--- src/rtl/fp_pkg.sv ---
// Shared IEEE-754 single-precision field widths, constants and enums for the
// FP-to-integer datapath and future FP blocks.
package fp_pkg;

    localparam int EXP_W  = 8;
    localparam int MANT_W = 23;
    localparam int BIAS   = 127;
    localparam int INT_W  = 32;
    localparam int SIG_W  = MANT_W + 1;

    // Exponent at which the significand LSB has weight 2^0.
    localparam logic [EXP_W-1:0] ALIGN_EXP = EXP_W'(BIAS + MANT_W);
    // First exponent whose magnitude no longer fits a signed integer.
    localparam logic [EXP_W-1:0] SAT_EXP   = EXP_W'(BIAS + INT_W - 1);

    localparam logic [INT_W-1:0] INT_MAX = 32'h7FFF_FFFF;
    localparam logic [INT_W-1:0] INT_MIN = 32'h8000_0000;

    typedef enum logic [1:0] {IDLE, SHIFT, ROUND, DONE} state_e;

    typedef enum logic [2:0] {ZERO, DENORM, NORMAL, INF, NAN} fp_class_e;

    function automatic logic [INT_W-1:0] sat_value(input logic sign);
        return sign ? INT_MIN : INT_MAX;
    endfunction

endpackage

--- src/rtl/fp_unpack.sv ---
// Combinational single-precision unpack: sign, effective exponent, 24-bit
// significand with hidden bit, and operand class.
module fp_unpack
    import fp_pkg::*;
(
    input  logic [INT_W-1:0] fp,
    output logic             sign,
    output logic [EXP_W-1:0] exp_eff,
    output logic [SIG_W-1:0] sig,
    output fp_class_e        cls
);

    logic [EXP_W-1:0]  exp_f;
    logic [MANT_W-1:0] mant;
    logic              exp_zero;
    logic              exp_ones;

    always_comb begin
        sign     = fp[INT_W-1];
        exp_f    = fp[INT_W-2 -: EXP_W];
        mant     = fp[MANT_W-1:0];
        exp_zero = (exp_f == '0);
        exp_ones = (exp_f == '1);
        exp_eff  = exp_zero ? EXP_W'(1) : exp_f;
        sig      = {~exp_zero, mant};
        cls      = NORMAL;
        if (exp_zero)
            cls = (mant == '0) ? ZERO : DENORM;
        else if (exp_ones)
            cls = (mant == '0) ? INF : NAN;
    end

endmodule

--- src/rtl/fp_to_int_seq.sv ---
// Iterative float-to-int32 converter: one alignment bit per cycle, then
// round-to-nearest-even, with valid/ready handshakes on both sides.
//
// state | meaning
// IDLE  | in_ready high, waiting for a float
// SHIFT | aligning the significand, one bit per cycle until cnt hits 0
// ROUND | apply RNE, negate, register result and flags
// DONE  | out_valid high, result held until out_ready
module fp_to_int_seq
    import fp_pkg::*;
#(
    parameter int               MAX_RSHIFT = 26,
    parameter logic [INT_W-1:0] NAN_VALUE  = 32'h8000_0000
) (
    input  logic             clk,
    input  logic             rst,
    input  logic             in_valid,
    output logic             in_ready,
    input  logic [INT_W-1:0] in_data,
    output logic             out_valid,
    input  logic             out_ready,
    output logic [INT_W-1:0] out_data,
    output logic             out_invalid,
    output logic             out_inexact
);

    localparam int               CNT_MAX = (MAX_RSHIFT > 7) ? MAX_RSHIFT : 7;
    localparam int               CNT_W   = $clog2(CNT_MAX + 1);
    localparam logic [EXP_W-1:0] RCAP    = EXP_W'(MAX_RSHIFT);

    state_e state, state_nxt;

    logic             u_sign;
    logic [EXP_W-1:0] u_exp;
    logic [SIG_W-1:0] u_sig;
    fp_class_e        u_cls;

    logic             accept;
    logic             a_left;
    logic             a_special;
    logic             a_spec_inv;
    logic [INT_W-1:0] a_spec_data;
    logic [EXP_W-1:0] rdist;
    logic [CNT_W-1:0] n_init;

    logic [INT_W-1:0] mag;
    logic             guard;
    logic             sticky;
    logic             sign_r;
    logic             left_r;
    logic             special_r;
    logic             spec_inv_r;
    logic [INT_W-1:0] spec_data_r;
    logic [CNT_W-1:0] cnt;

    logic             incr;
    logic [INT_W-1:0] rounded;
    logic [INT_W-1:0] result;

    fp_unpack u_unpack (
        .fp      (in_data),
        .sign    (u_sign),
        .exp_eff (u_exp),
        .sig     (u_sig),
        .cls     (u_cls)
    );

    assign accept = in_valid & in_ready;

    // Classify at acceptance; specials carry their final value and never shift.
    always_comb begin
        a_left      = (u_exp >= ALIGN_EXP);
        rdist       = ALIGN_EXP - u_exp;
        a_special   = 1'b0;
        a_spec_inv  = 1'b0;
        a_spec_data = '0;
        n_init      = '0;
        if (u_cls == NAN) begin
            a_special   = 1'b1;
            a_spec_inv  = 1'b1;
            a_spec_data = NAN_VALUE;
        end else if (u_cls == INF || u_exp >= SAT_EXP) begin
            a_special = 1'b1;
            if (u_sign && u_exp == SAT_EXP && u_sig == {1'b1, {MANT_W{1'b0}}}) begin
                a_spec_data = INT_MIN;
            end else begin
                a_spec_inv  = 1'b1;
                a_spec_data = sat_value(u_sign);
            end
        end else if (a_left) begin
            n_init = CNT_W'(u_exp - ALIGN_EXP);
        end else if (rdist > RCAP) begin
            n_init = CNT_W'(MAX_RSHIFT);
        end else begin
            n_init = CNT_W'(rdist);
        end
    end

    always_ff @(posedge clk or posedge rst) begin
        if (rst)
            state <= IDLE;
        else
            state <= state_nxt;
    end

    always_comb begin
        state_nxt = state;
        in_ready  = 1'b0;
        out_valid = 1'b0;
        case (state)
            IDLE: begin
                in_ready = ~rst;
                if (accept)
                    state_nxt = SHIFT;
            end
            SHIFT: begin
                if (cnt == '0)
                    state_nxt = ROUND;
            end
            ROUND: state_nxt = DONE;
            DONE: begin
                out_valid = 1'b1;
                if (out_ready)
                    state_nxt = IDLE;
            end
            default: state_nxt = IDLE;
        endcase
    end

    always_ff @(posedge clk or posedge rst) begin
        if (rst) begin
            mag         <= '0;
            guard       <= 1'b0;
            sticky      <= 1'b0;
            sign_r      <= 1'b0;
            left_r      <= 1'b0;
            special_r   <= 1'b0;
            spec_inv_r  <= 1'b0;
            spec_data_r <= '0;
            cnt         <= '0;
        end else if (accept) begin
            mag         <= {{(INT_W-SIG_W){1'b0}}, u_sig};
            guard       <= 1'b0;
            sticky      <= 1'b0;
            sign_r      <= u_sign;
            left_r      <= a_left;
            special_r   <= a_special;
            spec_inv_r  <= a_spec_inv;
            spec_data_r <= a_spec_data;
            cnt         <= n_init;
        end else if (state == SHIFT && cnt != '0) begin
            cnt <= cnt - 1'b1;
            if (left_r) begin
                mag <= mag << 1;
            end else begin
                mag    <= mag >> 1;
                guard  <= mag[0];
                sticky <= sticky | guard;
            end
        end
    end

    always_comb begin
        incr    = guard & (sticky | mag[0]);
        rounded = mag + {{(INT_W-1){1'b0}}, incr};
        result  = sign_r ? -rounded : rounded;
    end

    always_ff @(posedge clk or posedge rst) begin
        if (rst) begin
            out_data    <= '0;
            out_invalid <= 1'b0;
            out_inexact <= 1'b0;
        end else if (state == ROUND) begin
            if (special_r) begin
                out_data    <= spec_data_r;
                out_invalid <= spec_inv_r;
                out_inexact <= 1'b0;
            end else begin
                out_data    <= result;
                out_invalid <= 1'b0;
                out_inexact <= guard | sticky;
            end
        end
    end

endmodule

--- config.mk ---
export PLATFORM = ihp-sg13g2
export DESIGN_NAME = fp_to_int_seq
export DESIGN_NICKNAME = d
export VERILOG_FILES = /design/src/rtl/fp_pkg.sv /design/src/rtl/fp_unpack.sv /design/src/rtl/fp_to_int_seq.sv
export SDC_FILE = /design/constraint.sdc
export NUM_CORES = 1
export LEC_CHECK = 0
export ABC_CLOCK_PERIOD_IN_PS = 2870
export BUFFER_PORTS_ARGS = -buffer_cell sg13g2_buf_4
export CORE_MARGIN = 22
export CORE_UTILIZATION = 50
export DETAILED_ROUTE_END_ITERATION = 12
export PLACE_DENSITY = 0.72
export SETUP_SLACK_MARGIN = 0.1
export SYNTH_ARGS = -nofsm -noshare
export SYNTH_HDL_FRONTEND = slang
export SYNTH_SLANG_ARGS = --single-unit
--- constraint.sdc ---
create_clock -name clk -period 2.87 [get_ports clk]
set_clock_uncertainty 0.05 [all_clocks]
set_input_delay 0.4305 -clock clk [delete_from_list [all_inputs] [get_ports clk]]
set_output_delay 0.4305 -clock clk [all_outputs]
set_load 0.03 [all_outputs]
# [Word-level counts from Yosys, hierarchy flattened]
# Index checks and enable logic that the tools add are counted.
[classes] add_sub_neg=5 n_eq_ne=12 bitwise=6 n_reduce_logical=12 n_lt_le_gt_ge=3 div=0 shift=0 n_mux=39 multipliers=0
[ops] cell="32-bit 2-to-1 mux" count=9
[ops] cell="32-bit by 1-bit adder with 32-bit output" count=1
[ops] cell="32-bit negation" count=1
[ops] cell="5-bit 2-to-1 mux" count=6
[ops] cell="24-bit equality test, second input constant" count=1
[ops] cell="23-bit zero test" count=1
[ops] cell="8-bit equality test, second input constant" count=2
[ops] cell="8-bit >= comparator, second input constant" count=2
[ops] cell="1-bit 2-to-1 mux" count=16
[ops] cell="3-bit 2-to-1 mux" count=3
[ops] cell="8-bit by 5-bit > comparator with 1-bit output, second input constant" count=1
[ops] cell="8-bit zero test" count=1
[ops] cell="8-bit 2-to-1 mux" count=1
[ops] cell="2-bit != test, second input constant" count=4
[ops] cell="2-bit one-hot mux with 4 select lines" count=1
[ops] cell="8-bit subtractor, first input constant" count=1
[ops] cell="2-bit 2-to-1 mux" count=3
[ops] cell="5-bit zero test" count=1
[ops] cell="5-bit nonzero test" count=1
[ops] cell="5-bit by 1-bit subtractor with 5-bit output, second input constant" count=1
[ops] cell="5-bit subtractor, second input constant" count=1
[ops] cell="2-bit equality test, second input constant" count=2
[ops] cell="3-bit by 2-bit equality test with 1-bit output, second input constant" count=1
[ops] cell="3-bit equality test, second input constant" count=1
[ops] cell="10 further kinds" count=15
[word_totals] output_inout_bits=36 input_bits=36 romBits=0 latch_bits=0 register_bits=111 ram_bits=0 word_cells=90 n_memories=0

# [Depth between registers and ports, before layout]
# Gate-level depths: netlist of the first run.
[logic_depth] word_depth=9 mapped_depth=10 depth_no_buf=7

# [Modules after synthesis]
# From an unflattened synthesis of the first run, not the netlist that was laid out.
[hier_totals] cells_unflattened=753 area_unflattened_um2=10686.3
[by_module_without_submodules] mod="fp_to_int_seq" seq_area_each_um2=3968.1 instances=1 area_each_um2=10225.4 cells_per_inst=701
[by_module_without_submodules] mod="fp_unpack" seq_area_each_um2=0.0 instances=1 area_each_um2=460.9 cells_per_inst=52

# [Worst setup path after synthesis of the first run]
# OpenSTA, ideal clock, no wires.
[synth_timing] path_type="reg2reg" start="reg mag[7]" end="reg out_data[28]" setup_slack_ns=1.213 arrival_ns=1.487 setup_ns=0.120 path_buffers=2 stages_incl_launch_ff=10 required_time_ns=2.700 synth_period_minus_slack_ns=1.657 cell_sequence="dfrbpq_1 > buf_8 > nand3_1 > buf_8 > nor3_2 > mux2_2 > or4_1 > or4_1 > nand3_1 > and4_1"
[synth_via] elab_chain_cells=4
[synth_rtl] element="start: declaration" line_no="fp_to_int_seq.sv:46" source="logic [INT_W-1:0] mag;"
[synth_rtl] element="start signal: assignment" line_no="fp_to_int_seq.sv:142" source="mag <= {{(INT_W-SIG_W){1'b0}}, u_sig};"
[synth_rtl] element="start signal: assignment" line_no="fp_to_int_seq.sv:154" source="mag <= mag << 1;"
[synth_rtl] element="start signal: assignment" line_no="fp_to_int_seq.sv:156" source="mag <= mag >> 1;"
[synth_rtl] element="32-bit by 1-bit adder with 32-bit output (*)" line_no="fp_to_int_seq.sv:165" source="rounded = mag + {{(INT_W-1){1'b0}}, incr};"
[synth_rtl] element="32-bit negation" line_no="fp_to_int_seq.sv:166" source="result = sign_r ? -rounded : rounded;"
[synth_rtl] element="32-bit 2-to-1 mux (*)" line_no="fp_to_int_seq.sv:166"
[synth_rtl] element="32-bit 2-to-1 mux (*)" line_no="fp_to_int_seq.sv:175" source="if (special_r) begin"
[synth_rtl] element="end signal: assignment" line_no="fp_to_int_seq.sv:176" source="out_data <= spec_data_r;"
[synth_rtl] element="end signal: assignment" line_no="fp_to_int_seq.sv:180" source="out_data <= result;"
[synth_rtl] element="end: declaration" line_no="fp_to_int_seq.sv:22" source="output logic [INT_W-1:0] out_data,"
# Mark *: on every way between the ends. The rest lies on a longest branch, timed or not.
# A chain may end at the register's enable or synchronous reset.

# [Worst setup path in the final report of the first run]
[layout_timing] start="reg mag[6]" end="reg out_data[28]"
# Same word-level chain as after synthesis.

==> flow_summary.json, run 1 <==
{
  "grt_use_total_pct": 8.63,
  "port-buffer-count": 71,
  "critical_path_peak_fanout": 8,
  "grt_max_degree": 17,
  "leakagePower_nw": 611,
  "routedWlPerCell_um": 27.0,
  "dr.pass1.iters": 4,
  "clkLatencyLatePin_ns": 0.30,
  "grt_busiest_layer": "Metal2",
  "violations": "fanout limit",
  "ant_nets": 0,
  "dpl-instance-area_um2": 11200,
  "drc": 0,
  "vias_per_cell": 6.80,
  "power_frac_seq_pct": 40.4,
  "fill_cells": 1172,
  "wl_metal3_um": 10600,
  "synth_area_um2": 10500,
  "place_congestion": 0.539,
  "pwr-share-clk_pct": 18.5,
  "metal2_usage_pct": 21.3,
  "grt_pass1_wl_um": 36200,
  "slew_headroom_pct": 84.6,
  "avgSynthCellArea_um2": 14.2,
  "clockRootBuffer": "buf_8",
  "clkTransAtPathRegs_ns": 0.03,
  "design_area_um2": 12000,
  "ys_seq_area_share_pct": 37.7,
  "htreeDepth": 4,
  "post-route-min-period_ns": 2.05,
  "gr-total-overflow": 0,
  "p_int_w": 0.00429,
  "wl_metal4_um": 1210,
  "synth_top_cell_area_share_pct": 37.7,
  "clockBufferDepth": 2,
  "max_freq_mhz": 488,
  "io_pins": 72,
  "layout_common_cells": "o21ai_1 (119), nand2_1 (88), dfrbpq_1 (81)",
  "cts_hold_buf": 0,
  "gr-usage-metal3_pct": 13.9,
  "cp-startpoint": "mag[6]",
  "drt_iter0_markers": 341,
  "syn-num-nets": 778,
  "drt-total-wl_um": 22700,
  "setup_viol": 0,
  "yosys.area.top_type": "dfrbpq_1",
  "slew_violations": 0,
  "netSwitchingFraction_pct": 35.6,
  "rsz0062_at_grt": "no",
  "core_area_um2": 20800,
  "vias": 5722,
  "peakVddDrop_v": 0.0103,
  "clock-sinks": 81,
  "worstPathCellList": "nand3_1 -> nor3_2 -> mux2_2 -> or4_1 -> or4_1 -> nand3_1 -> and4_1",
  "finalSetupTns_ns": 0,
  "crit_path_end_kind": "register",
  "grt_antenna_before_repair": 0,
  "yosys-top-cells-area": "dfrbpq_1 (38%), o21ai_1 (10%), nand2_1 (6.1%)",
  "grt_pass1_vias": 5582,
  "die_w_um": 189,
  "critPathSlowestCell": "nand3_1",
  "worstPathArrival_ns": 2.17,
  "hold_path.class": "register to register",
  "ys_types": 36,
  "multi_input_area_um2": 5510,
  "cts_tree": "done",
  "p_comb_share_pct": 41.0,
  "row_count": 38,
  "die-height_um": 189,
  "ctsResizeCount": 0,
  "synth_seq_cells": 81,
  "fin_crit_sh_pct": 71.3,
  "max_stage_delay_ns": 0.35,
  "layout.nets": 864,
  "tightestPinTransition_ns": 0.386,
  "die_area_um2": 35700,
  "cts_made_buffers": 17,
  "metal2_length_um": 10900,
  "crit_family": "simple AND/OR/NAND/NOR gates",
  "drv_fanout": 1,
  "dp_hpwl_um": 18000,
  "cts_setup_buffers": 0,
  "regArea_um2": 3970,
  "p_switching_w": 0.00237,
  "min_from": "out_data[20]",
  "antenna_cells": 0,
  "hold_viol_final": 0,
  "taps": 0,
  "r2r-start": "mag[6]",
  "synth_warnings": 1,
  "cp.required_ns": 3.00,
  "drive_gt1_share_pct": 11.8,
  "status": "finished with violations",
  "initial_core_util_pct": 50.7,
  "syn-instance-count": 742,
  "power.total_w": 0.00666,
  "drv_cap": 0,
  "gr-usage-metal4_pct": 0.100,
  "utilization_pct": 58.0,
  "worstSetupPathType": "register to register",
  "final_common_cell": "o21ai_1",
  "area_delta_synth_final_pct": 14.5,
  "power.density_nw_per_um2": 553,
  "crit_buf_inv": 0,
  "start_kind": "register"
}
worst min-delay path, cell delays in order (launching register included):
cell	delay, ns
dfrbpq_1	0.18
nand2_1	0.04
o21ai_1	0.04
flip-flops by register name (all words and copies together), names as in the netlist, 2 cells and up:
register and count:
mag 32, out_data 32, spec_data_r 2, cnt 5, state 2
layout make-up:
type / count / area share [%]
Sequential cell: 81 / 33.0
Clock buffer: 17 / 6.22
Clock inverter: 15 / 0.678
Multi-Input combinational cell: 554 / 45.7
Inverter: 24 / 1.08
Timing Repair Buffer: 150 / 13.3
metal layers:
| metal | part of all wire (%) | up-vias |
|---|---|---|
| Metal1 | - | 2840 |
| Metal2 | 48 | 2670 |
| Metal3 | 47 | 212 |
| Metal4 | 5.3 | 0 |
| Metal5 | 0 | - |
per-stage QoR:
step	hold WS [ns]	setup WS, ns	cells
floorplan	0.216	0.777	742
global route	0.225	0.732	841
CTS	0.228	0.866	841
global placement	0.226	0.986	809
detailed placement	0.231	0.893	809
finish	0.239	0.823	841
kinds of logic (layout without fill, tap and decap cells):
family          Yosys count  after routing  share of synthesized area (%)
compound gates          211            211                           19.5
xor+xnor                 26             26                           3.59
mux                      20             20                           3.47
buf+inv                 107            206                           9.90
flops                    81             81                           37.7
simple gates            297            297                           25.8
power groups by stage:
stage | logic, W | clock network (W) | registers (W)
4_1_cts | 0.00273 | 0.00125 | 0.00270
6_report | 0.00273 | 0.00123 | 0.00269
2_1_floorplan | 0.00204 | 0 | 0.00269
3_3_place_gp | 0.00263 | 0 | 0.00268
3_5_place_dp | 0.00270 | 0 | 0.00271
5_1_grt | 0.00300 | 0.00130 | 0.00275
path summary, 6_finish.rpt:
path                                    to  slack, ns  cells after the start
setup / recovery              out_data[28]       0.82                      7
hold / removal                out_data[20]       0.24                      2
setup reg to reg              out_data[28]       0.82                      7
hold reg to reg               out_data[20]       0.24                      2
max in group asynchronous  spec_data_r[31]       1.79                      4
min in group asynchronous     out_data[21]       0.43                      2
synthesized netlist by cell type (all sizes together):
master    n
mux2     20
nand3    21
dfrbpq   81
buf      83
xnor2    17
a22oi     9
o21ai   119
and3      5
nor3     31
nand3b    3
nand2b    8
nand2    88
a21oi    56
or3       7
xor2      9
nor2b    21
a21o     13
and4      5
nand4    13
or2       9
and2      9
nor2     48
a221oi   14
nor4     15
inv      24
or4      14
(Power assumes the default switching activity.)
==> inputs of run 2 (changes only) <==
--- a/config.mk
+++ b/config.mk
@@ -5,7 +5,7 @@
 export SDC_FILE = /design/constraint.sdc
 export NUM_CORES = 1
 export LEC_CHECK = 0
-export ABC_CLOCK_PERIOD_IN_PS = 2870
+export ABC_CLOCK_PERIOD_IN_PS = 1890
 export BUFFER_PORTS_ARGS = -buffer_cell sg13g2_buf_4
 export CORE_MARGIN = 22
 export CORE_UTILIZATION = 50
==> constraint.sdc (replaced) <==
create_clock -name clk -period 1.89 [get_ports clk]
set_clock_uncertainty 0.05 [all_clocks]
set_input_delay 0.2835 -clock clk [delete_from_list [all_inputs] [get_ports clk]]
set_output_delay 0.2835 -clock clk [all_outputs]
set_load 0.03 [all_outputs]
==> flow_summary.json, run 2 (same netlist as run 1, synthesis figures left out) <==
{
  "peakVddDrop_v": 0.0147,
  "reg_top3": "mag (32), out_data (32), cnt (5)",
  "drt-total-wl_um": 22700,
  "hold_viol_final": 0,
  "layout.nets": 892,
  "vias_per_cell": 6.67,
  "crit_path_end_kind": "register",
  "gr-total-overflow": 0,
  "post-route-min-period_ns": 1.72,
  "cts_tree": "done",
  "core_area_um2": 20800,
  "start_kind": "register",
  "worstPathArrival_ns": 1.85,
  "final_common_cell": "o21ai_1",
  "tightestPinTransition_ns": 0.355,
  "antenna_cells": 0,
  "max_stage_delay_ns": 0.28,
  "dr.pass1.iters": 5,
  "leakagePower_nw": 605,
  "place_inst": 833,
  "fin_crit_sh_pct": 91.1,
  "grt_antenna_before_repair": 0,
  "status": "finished with violations",
  "worstSetupPathType": "register to register",
  "critPathSlowestCell": "or4_1",
  "routedWlPerCell_um": 26.2,
  "drv_fanout": 1,
  "clkTransAtPathRegs_ns": 0.03,
  "rr_worst_depth": 8,
  "slew_violations": 0,
  "layout_common_cells": "o21ai_1 (119), buf_1 (101), nand2_1 (88)",
  "htreeDepth": 4,
  "clock-sinks": 81,
  "place_congestion": 0.543,
  "cp.required_ns": 2.02,
  "layoutNonFillerInstCount": 869,
  "slew_headroom_pct": 85.8,
  "rsz0062_at_grt": "yes",
  "die_area_um2": 35700,
  "cts_made_buffers": 17,
  "setup_viol": 0,
  "initial_core_util_pct": 50.7,
  "finalSetupTns_ns": 0,
  "max_freq_mhz": 581,
  "port-buffer-count": 71,
  "die_w_um": 189,
  "critical_path_peak_fanout": 7,
  "grt_max_degree": 17,
  "row_count": 38,
  "vias": 5793,
  "grt_pass1_wl_um": 35900,
  "hold_depth": 2,
  "clkLatencyLatePin_ns": 0.30,
  "drt_iter0_markers": 296,
  "grt_pass1_vias": 5733,
  "taps": 0,
  "drv_cap": 0,
  "ant_nets": 0,
  "violations": "fanout limit",
  "power.density_nw_per_um2": 834,
  "clockBufferDepth": 2,
  "cpMostUsedCell": "nand3_1",
  "drc": 0,
  "io_pins": 72,
  "area_delta_synth_final_pct": 16.5,
  "hold_path.class": "input port to register",
  "drive_gt1_share_pct": 12.2,
  "die-height_um": 189,
  "worstPathCellList": "nand3_1 -> buf_1 -> or4_1 -> nor3_2 -> nand3_1 -> o21ai_1 -> a21o_1 -> and4_1",
  "clockRootBuffer": "buf_8",
  "dp_hpwl_um": 18200,
  "grt_use_total_pct": 8.57
}
==> run 2: cell types whose count changed in the layout (fill, tap and decap cells not counted), sizes merged <==
cell | before | now
buf | 167 | 195
==> run 2: worst max-delay path: cells and delay by family (launching register included) <==
family,cells,cell delay (ns)
buffers and inverters,1,0.13
AOI/OAI and AO/OA,2,0.27
DFF,1,0.26
and+or+nand+nor,5,0.90
==> run 2: metrics by stage <==
| stage | hold WS, ns | util [%] | area, µm² | setup WS [ns] | total power, W |
|---|---|---|---|---|---|
| floorplan | 0.216 | - | 10500 | 0.233 | 0.00717 |
| global placement | 0.227 | 54.9 | 11400 | 0.212 | 0.00819 |
| detailed placement | 0.229 | 54.9 | 11400 | 0.147 | 0.00830 |
| CTS | 0.0625 | 58.9 | 12200 | 0.133 | 0.0102 |
| global route | 0.0433 | 59.1 | 12300 | 0.0557 | 0.0108 |
| finish | 0.0810 | 59.1 | 12300 | 0.169 | 0.0102 |
==> run 2: final cells by class <==
cell class / count / area (µm²)
fill: 1135 / 8500
timing repair buffer: 178 / 1820
clock buffer: 17 / 749
sequential: 81 / 3970
clock inverter: 15 / 81.6
inverter: 24 / 132
multi-input combinational: 554 / 5510
==> run 2: report_power, final <==
| group | switching, W | internal [W] |
|---|---|---|
| sequential | 0.000506 | 0.00352 |
| combinational | 0.00255 | 0.00177 |
| clock | 0.000590 | 0.00129 |
| total | 0.00364 | 0.00658 |
==> run 2: final timing paths <==
path                        startpoint           end  slack (ns)
min                          out_ready      state[1]        0.08
min in group asynchronous          rst       mag[24]        0.20
min reg2reg                out_data[5]   out_data[5]        0.24
max in group asynchronous          rst       mag[16]        1.07
max                             mag[1]  out_data[28]        0.17
max reg2reg                     mag[1]  out_data[28]        0.17
==> run 2: metal layers <==
metal | global-route usage, % | wire length [µm]
Metal5 | 0 | 0
Metal4 | 0.0877 | 1000
Metal3 | 14.4 | 10800
Metal2 | 20.4 | 10900
==> run 2: what timing repair did <==
action,CTS,global route
setup endpoints to repair,0,7
hold buffers,0,0
hold endpoints to repair,0,0
gates resized for setup,0,1
setup buffers,0,4
==> inputs of run 3 (changes only) <==
--- a/config.mk
+++ b/config.mk
@@ -9,6 +9,7 @@
 export BUFFER_PORTS_ARGS = -buffer_cell sg13g2_buf_4
 export CORE_MARGIN = 22
 export CORE_UTILIZATION = 50
+export CTS_BUF_LIST = sg13g2_buf_4
 export DETAILED_ROUTE_END_ITERATION = 12
 export PLACE_DENSITY = 0.72
 export SETUP_SLACK_MARGIN = 0.1
==> flow_summary.json, run 3 (same netlist as run 1, synthesis figures left out) <==
{
  "layout.nets": 892,
  "cp.required_ns": 2.02,
  "routedWlPerCell_um": 25.8,
  "peakVddDrop_v": 0.0228,
  "antenna_cells": 0,
  "hold_viol_final": 0,
  "drt-total-wl_um": 22400,
  "final_common_cell": "o21ai_1",
  "critical_path_peak_fanout": 7,
  "drv_fanout": 1,
  "max_freq_mhz": 588,
  "cts_hold_buf": 0,
  "die-height_um": 189,
  "crit_path_end_kind": "register",
  "vias": 5809,
  "clockBufferDepth": 2,
  "port-buffer-count": 71,
  "leakagePower_nw": 619,
  "worstSetupPathType": "register to register",
  "layoutNonFillerInstCount": 869,
  "ant_nets": 0,
  "min_from": "out_ready",
  "critPathSlowestCell": "dfrbpq_1",
  "worstPathCellList": "nand3_1 -> nor3_2 -> mux2_2 -> or4_1 -> or4_1 -> nand3_1 -> and4_1",
  "layout_common_cells": "o21ai_1 (119), buf_1 (101), buf_4 (89)",
  "cts_made_buffers": 17,
  "finalSetupTns_ns": 0,
  "core_area_um2": 20800,
  "fin_crit_sh_pct": 90.0,
  "grt_pass1_vias": 5718,
  "rsz0062_at_grt": "no",
  "grt_pass1_wl_um": 35400,
  "slew_headroom_pct": 86.2,
  "drt_iter0_markers": 331,
  "dr.pass1.iters": 5,
  "r2r-end": "out_data[28]",
  "grt_antenna_before_repair": 0,
  "start_kind": "register",
  "place_congestion": 0.543,
  "drive_gt1_share_pct": 12.3,
  "clkTransAtPathRegs_ns": 0.06,
  "cts_tree": "done",
  "hold_path.class": "input port to register",
  "crit_buf_inv": 0,
  "violations": "fanout limit",
  "place_inst": 833,
  "r2r-start": "mag[5]",
  "hold_depth": 2,
  "dpl-instance-area_um2": 11400,
  "setup_viol": 0,
  "reg_top3": "mag (32), out_data (32), cnt (5)",
  "design_area_um2": 11800,
  "post-route-min-period_ns": 1.70,
  "vias_per_cell": 6.68,
  "die_w_um": 189,
  "clockRootBuffer": "buf_4",
  "slew_violations": 0,
  "reg2reg_setup_slack_ns": 0.19,
  "taps": 0,
  "grt_max_degree": 17,
  "dp_hpwl_um": 18200,
  "io_pins": 72,
  "htreeDepth": 4,
  "drc": 0,
  "gr-total-overflow": 0,
  "clkLatencyLatePin_ns": 0.30,
  "tightestPinTransition_ns": 0.346,
  "power.density_nw_per_um2": 773,
  "crit_family": "simple AND/OR/NAND/NOR gates",
  "status": "finished with violations",
  "initial_core_util_pct": 50.7,
  "die_area_um2": 35700,
  "rr_worst_depth": 7,
  "area_delta_synth_final_pct": 11.8,
  "hold_path_end": "state[1]",
  "clock-sinks": 81,
  "row_count": 38,
  "grt_use_total_pct": 8.45,
  "drv_cap": 0,
  "max_stage_delay_ns": 0.28,
  "power.total_w": 0.00909,
  "worstPathArrival_ns": 1.83
}
## run 3: cell types whose count changed in the layout (fill, tap and decap cells not counted)
cell,previous run,this run
buf_4,71,89
buf_16,16,0
buf_8,1,0
dfrbpq_1,81,80
buf_2,6,5
dfrbpq_2,0,1
## run 3: what timing repair did
item / 4_1_cts / 5_1_grt
resized for setup: 0 / 2
setup buffers: 0 / 4
setup endpoints to repair: 0 / 9
## run 3: metal layers
metal / vias to the layer above / global-route usage [%] / routed length, µm
Metal1: 2907 / - / -
Metal2: 2689 / 19.9 / 10400
Metal3: 213 / 14.4 / 10900
Metal4: 0 / 0.0877 / 1170
Metal5: - / 0 / 0
## run 3: through the flow
step                worst slack [ns]  util (%)  hold slack [ns]
CTS                            0.103      56.5           0.0572
finish                         0.188      56.7           0.0808
floorplan                      0.233         -            0.216
detailed placement             0.147      54.9            0.229
global placement               0.212      54.9            0.227
global route                  0.0842      56.7           0.0316
## run 3: cell type report
type / count / area [µm²]
Clock buffer: 17 / 247
Clock inverter: 15 / 81.6
Fill cell: 1173 / 8990
Inverter: 24 / 132
Multi-Input combinational cell: 554 / 5510
Sequential cell: 81 / 3970
Timing Repair Buffer: 178 / 1820
## run 3: how the worst max path moves through the flow
stage,to,startpoint,depth (start not counted),slack (ns)
after floorplan,out_data[28],mag[7],9,0.23
after global placement,out_data[28],mag[1],8,0.21
after detailed placement,out_data[28],mag[1],8,0.15
after CTS,out_data[28],mag[1],8,0.10
after global routing,out_data[28],mag[1],8,0.08
final,out_data[28],mag[5],7,0.19
## run 3: where the power goes
group	internal [W]	total, W	switching, W
registers	0.00351	0.00402	0.000506
logic	0.00177	0.00429	0.00252
clock network	0.000352	0.000777	0.000424
total	0.00563	0.00909	0.00345
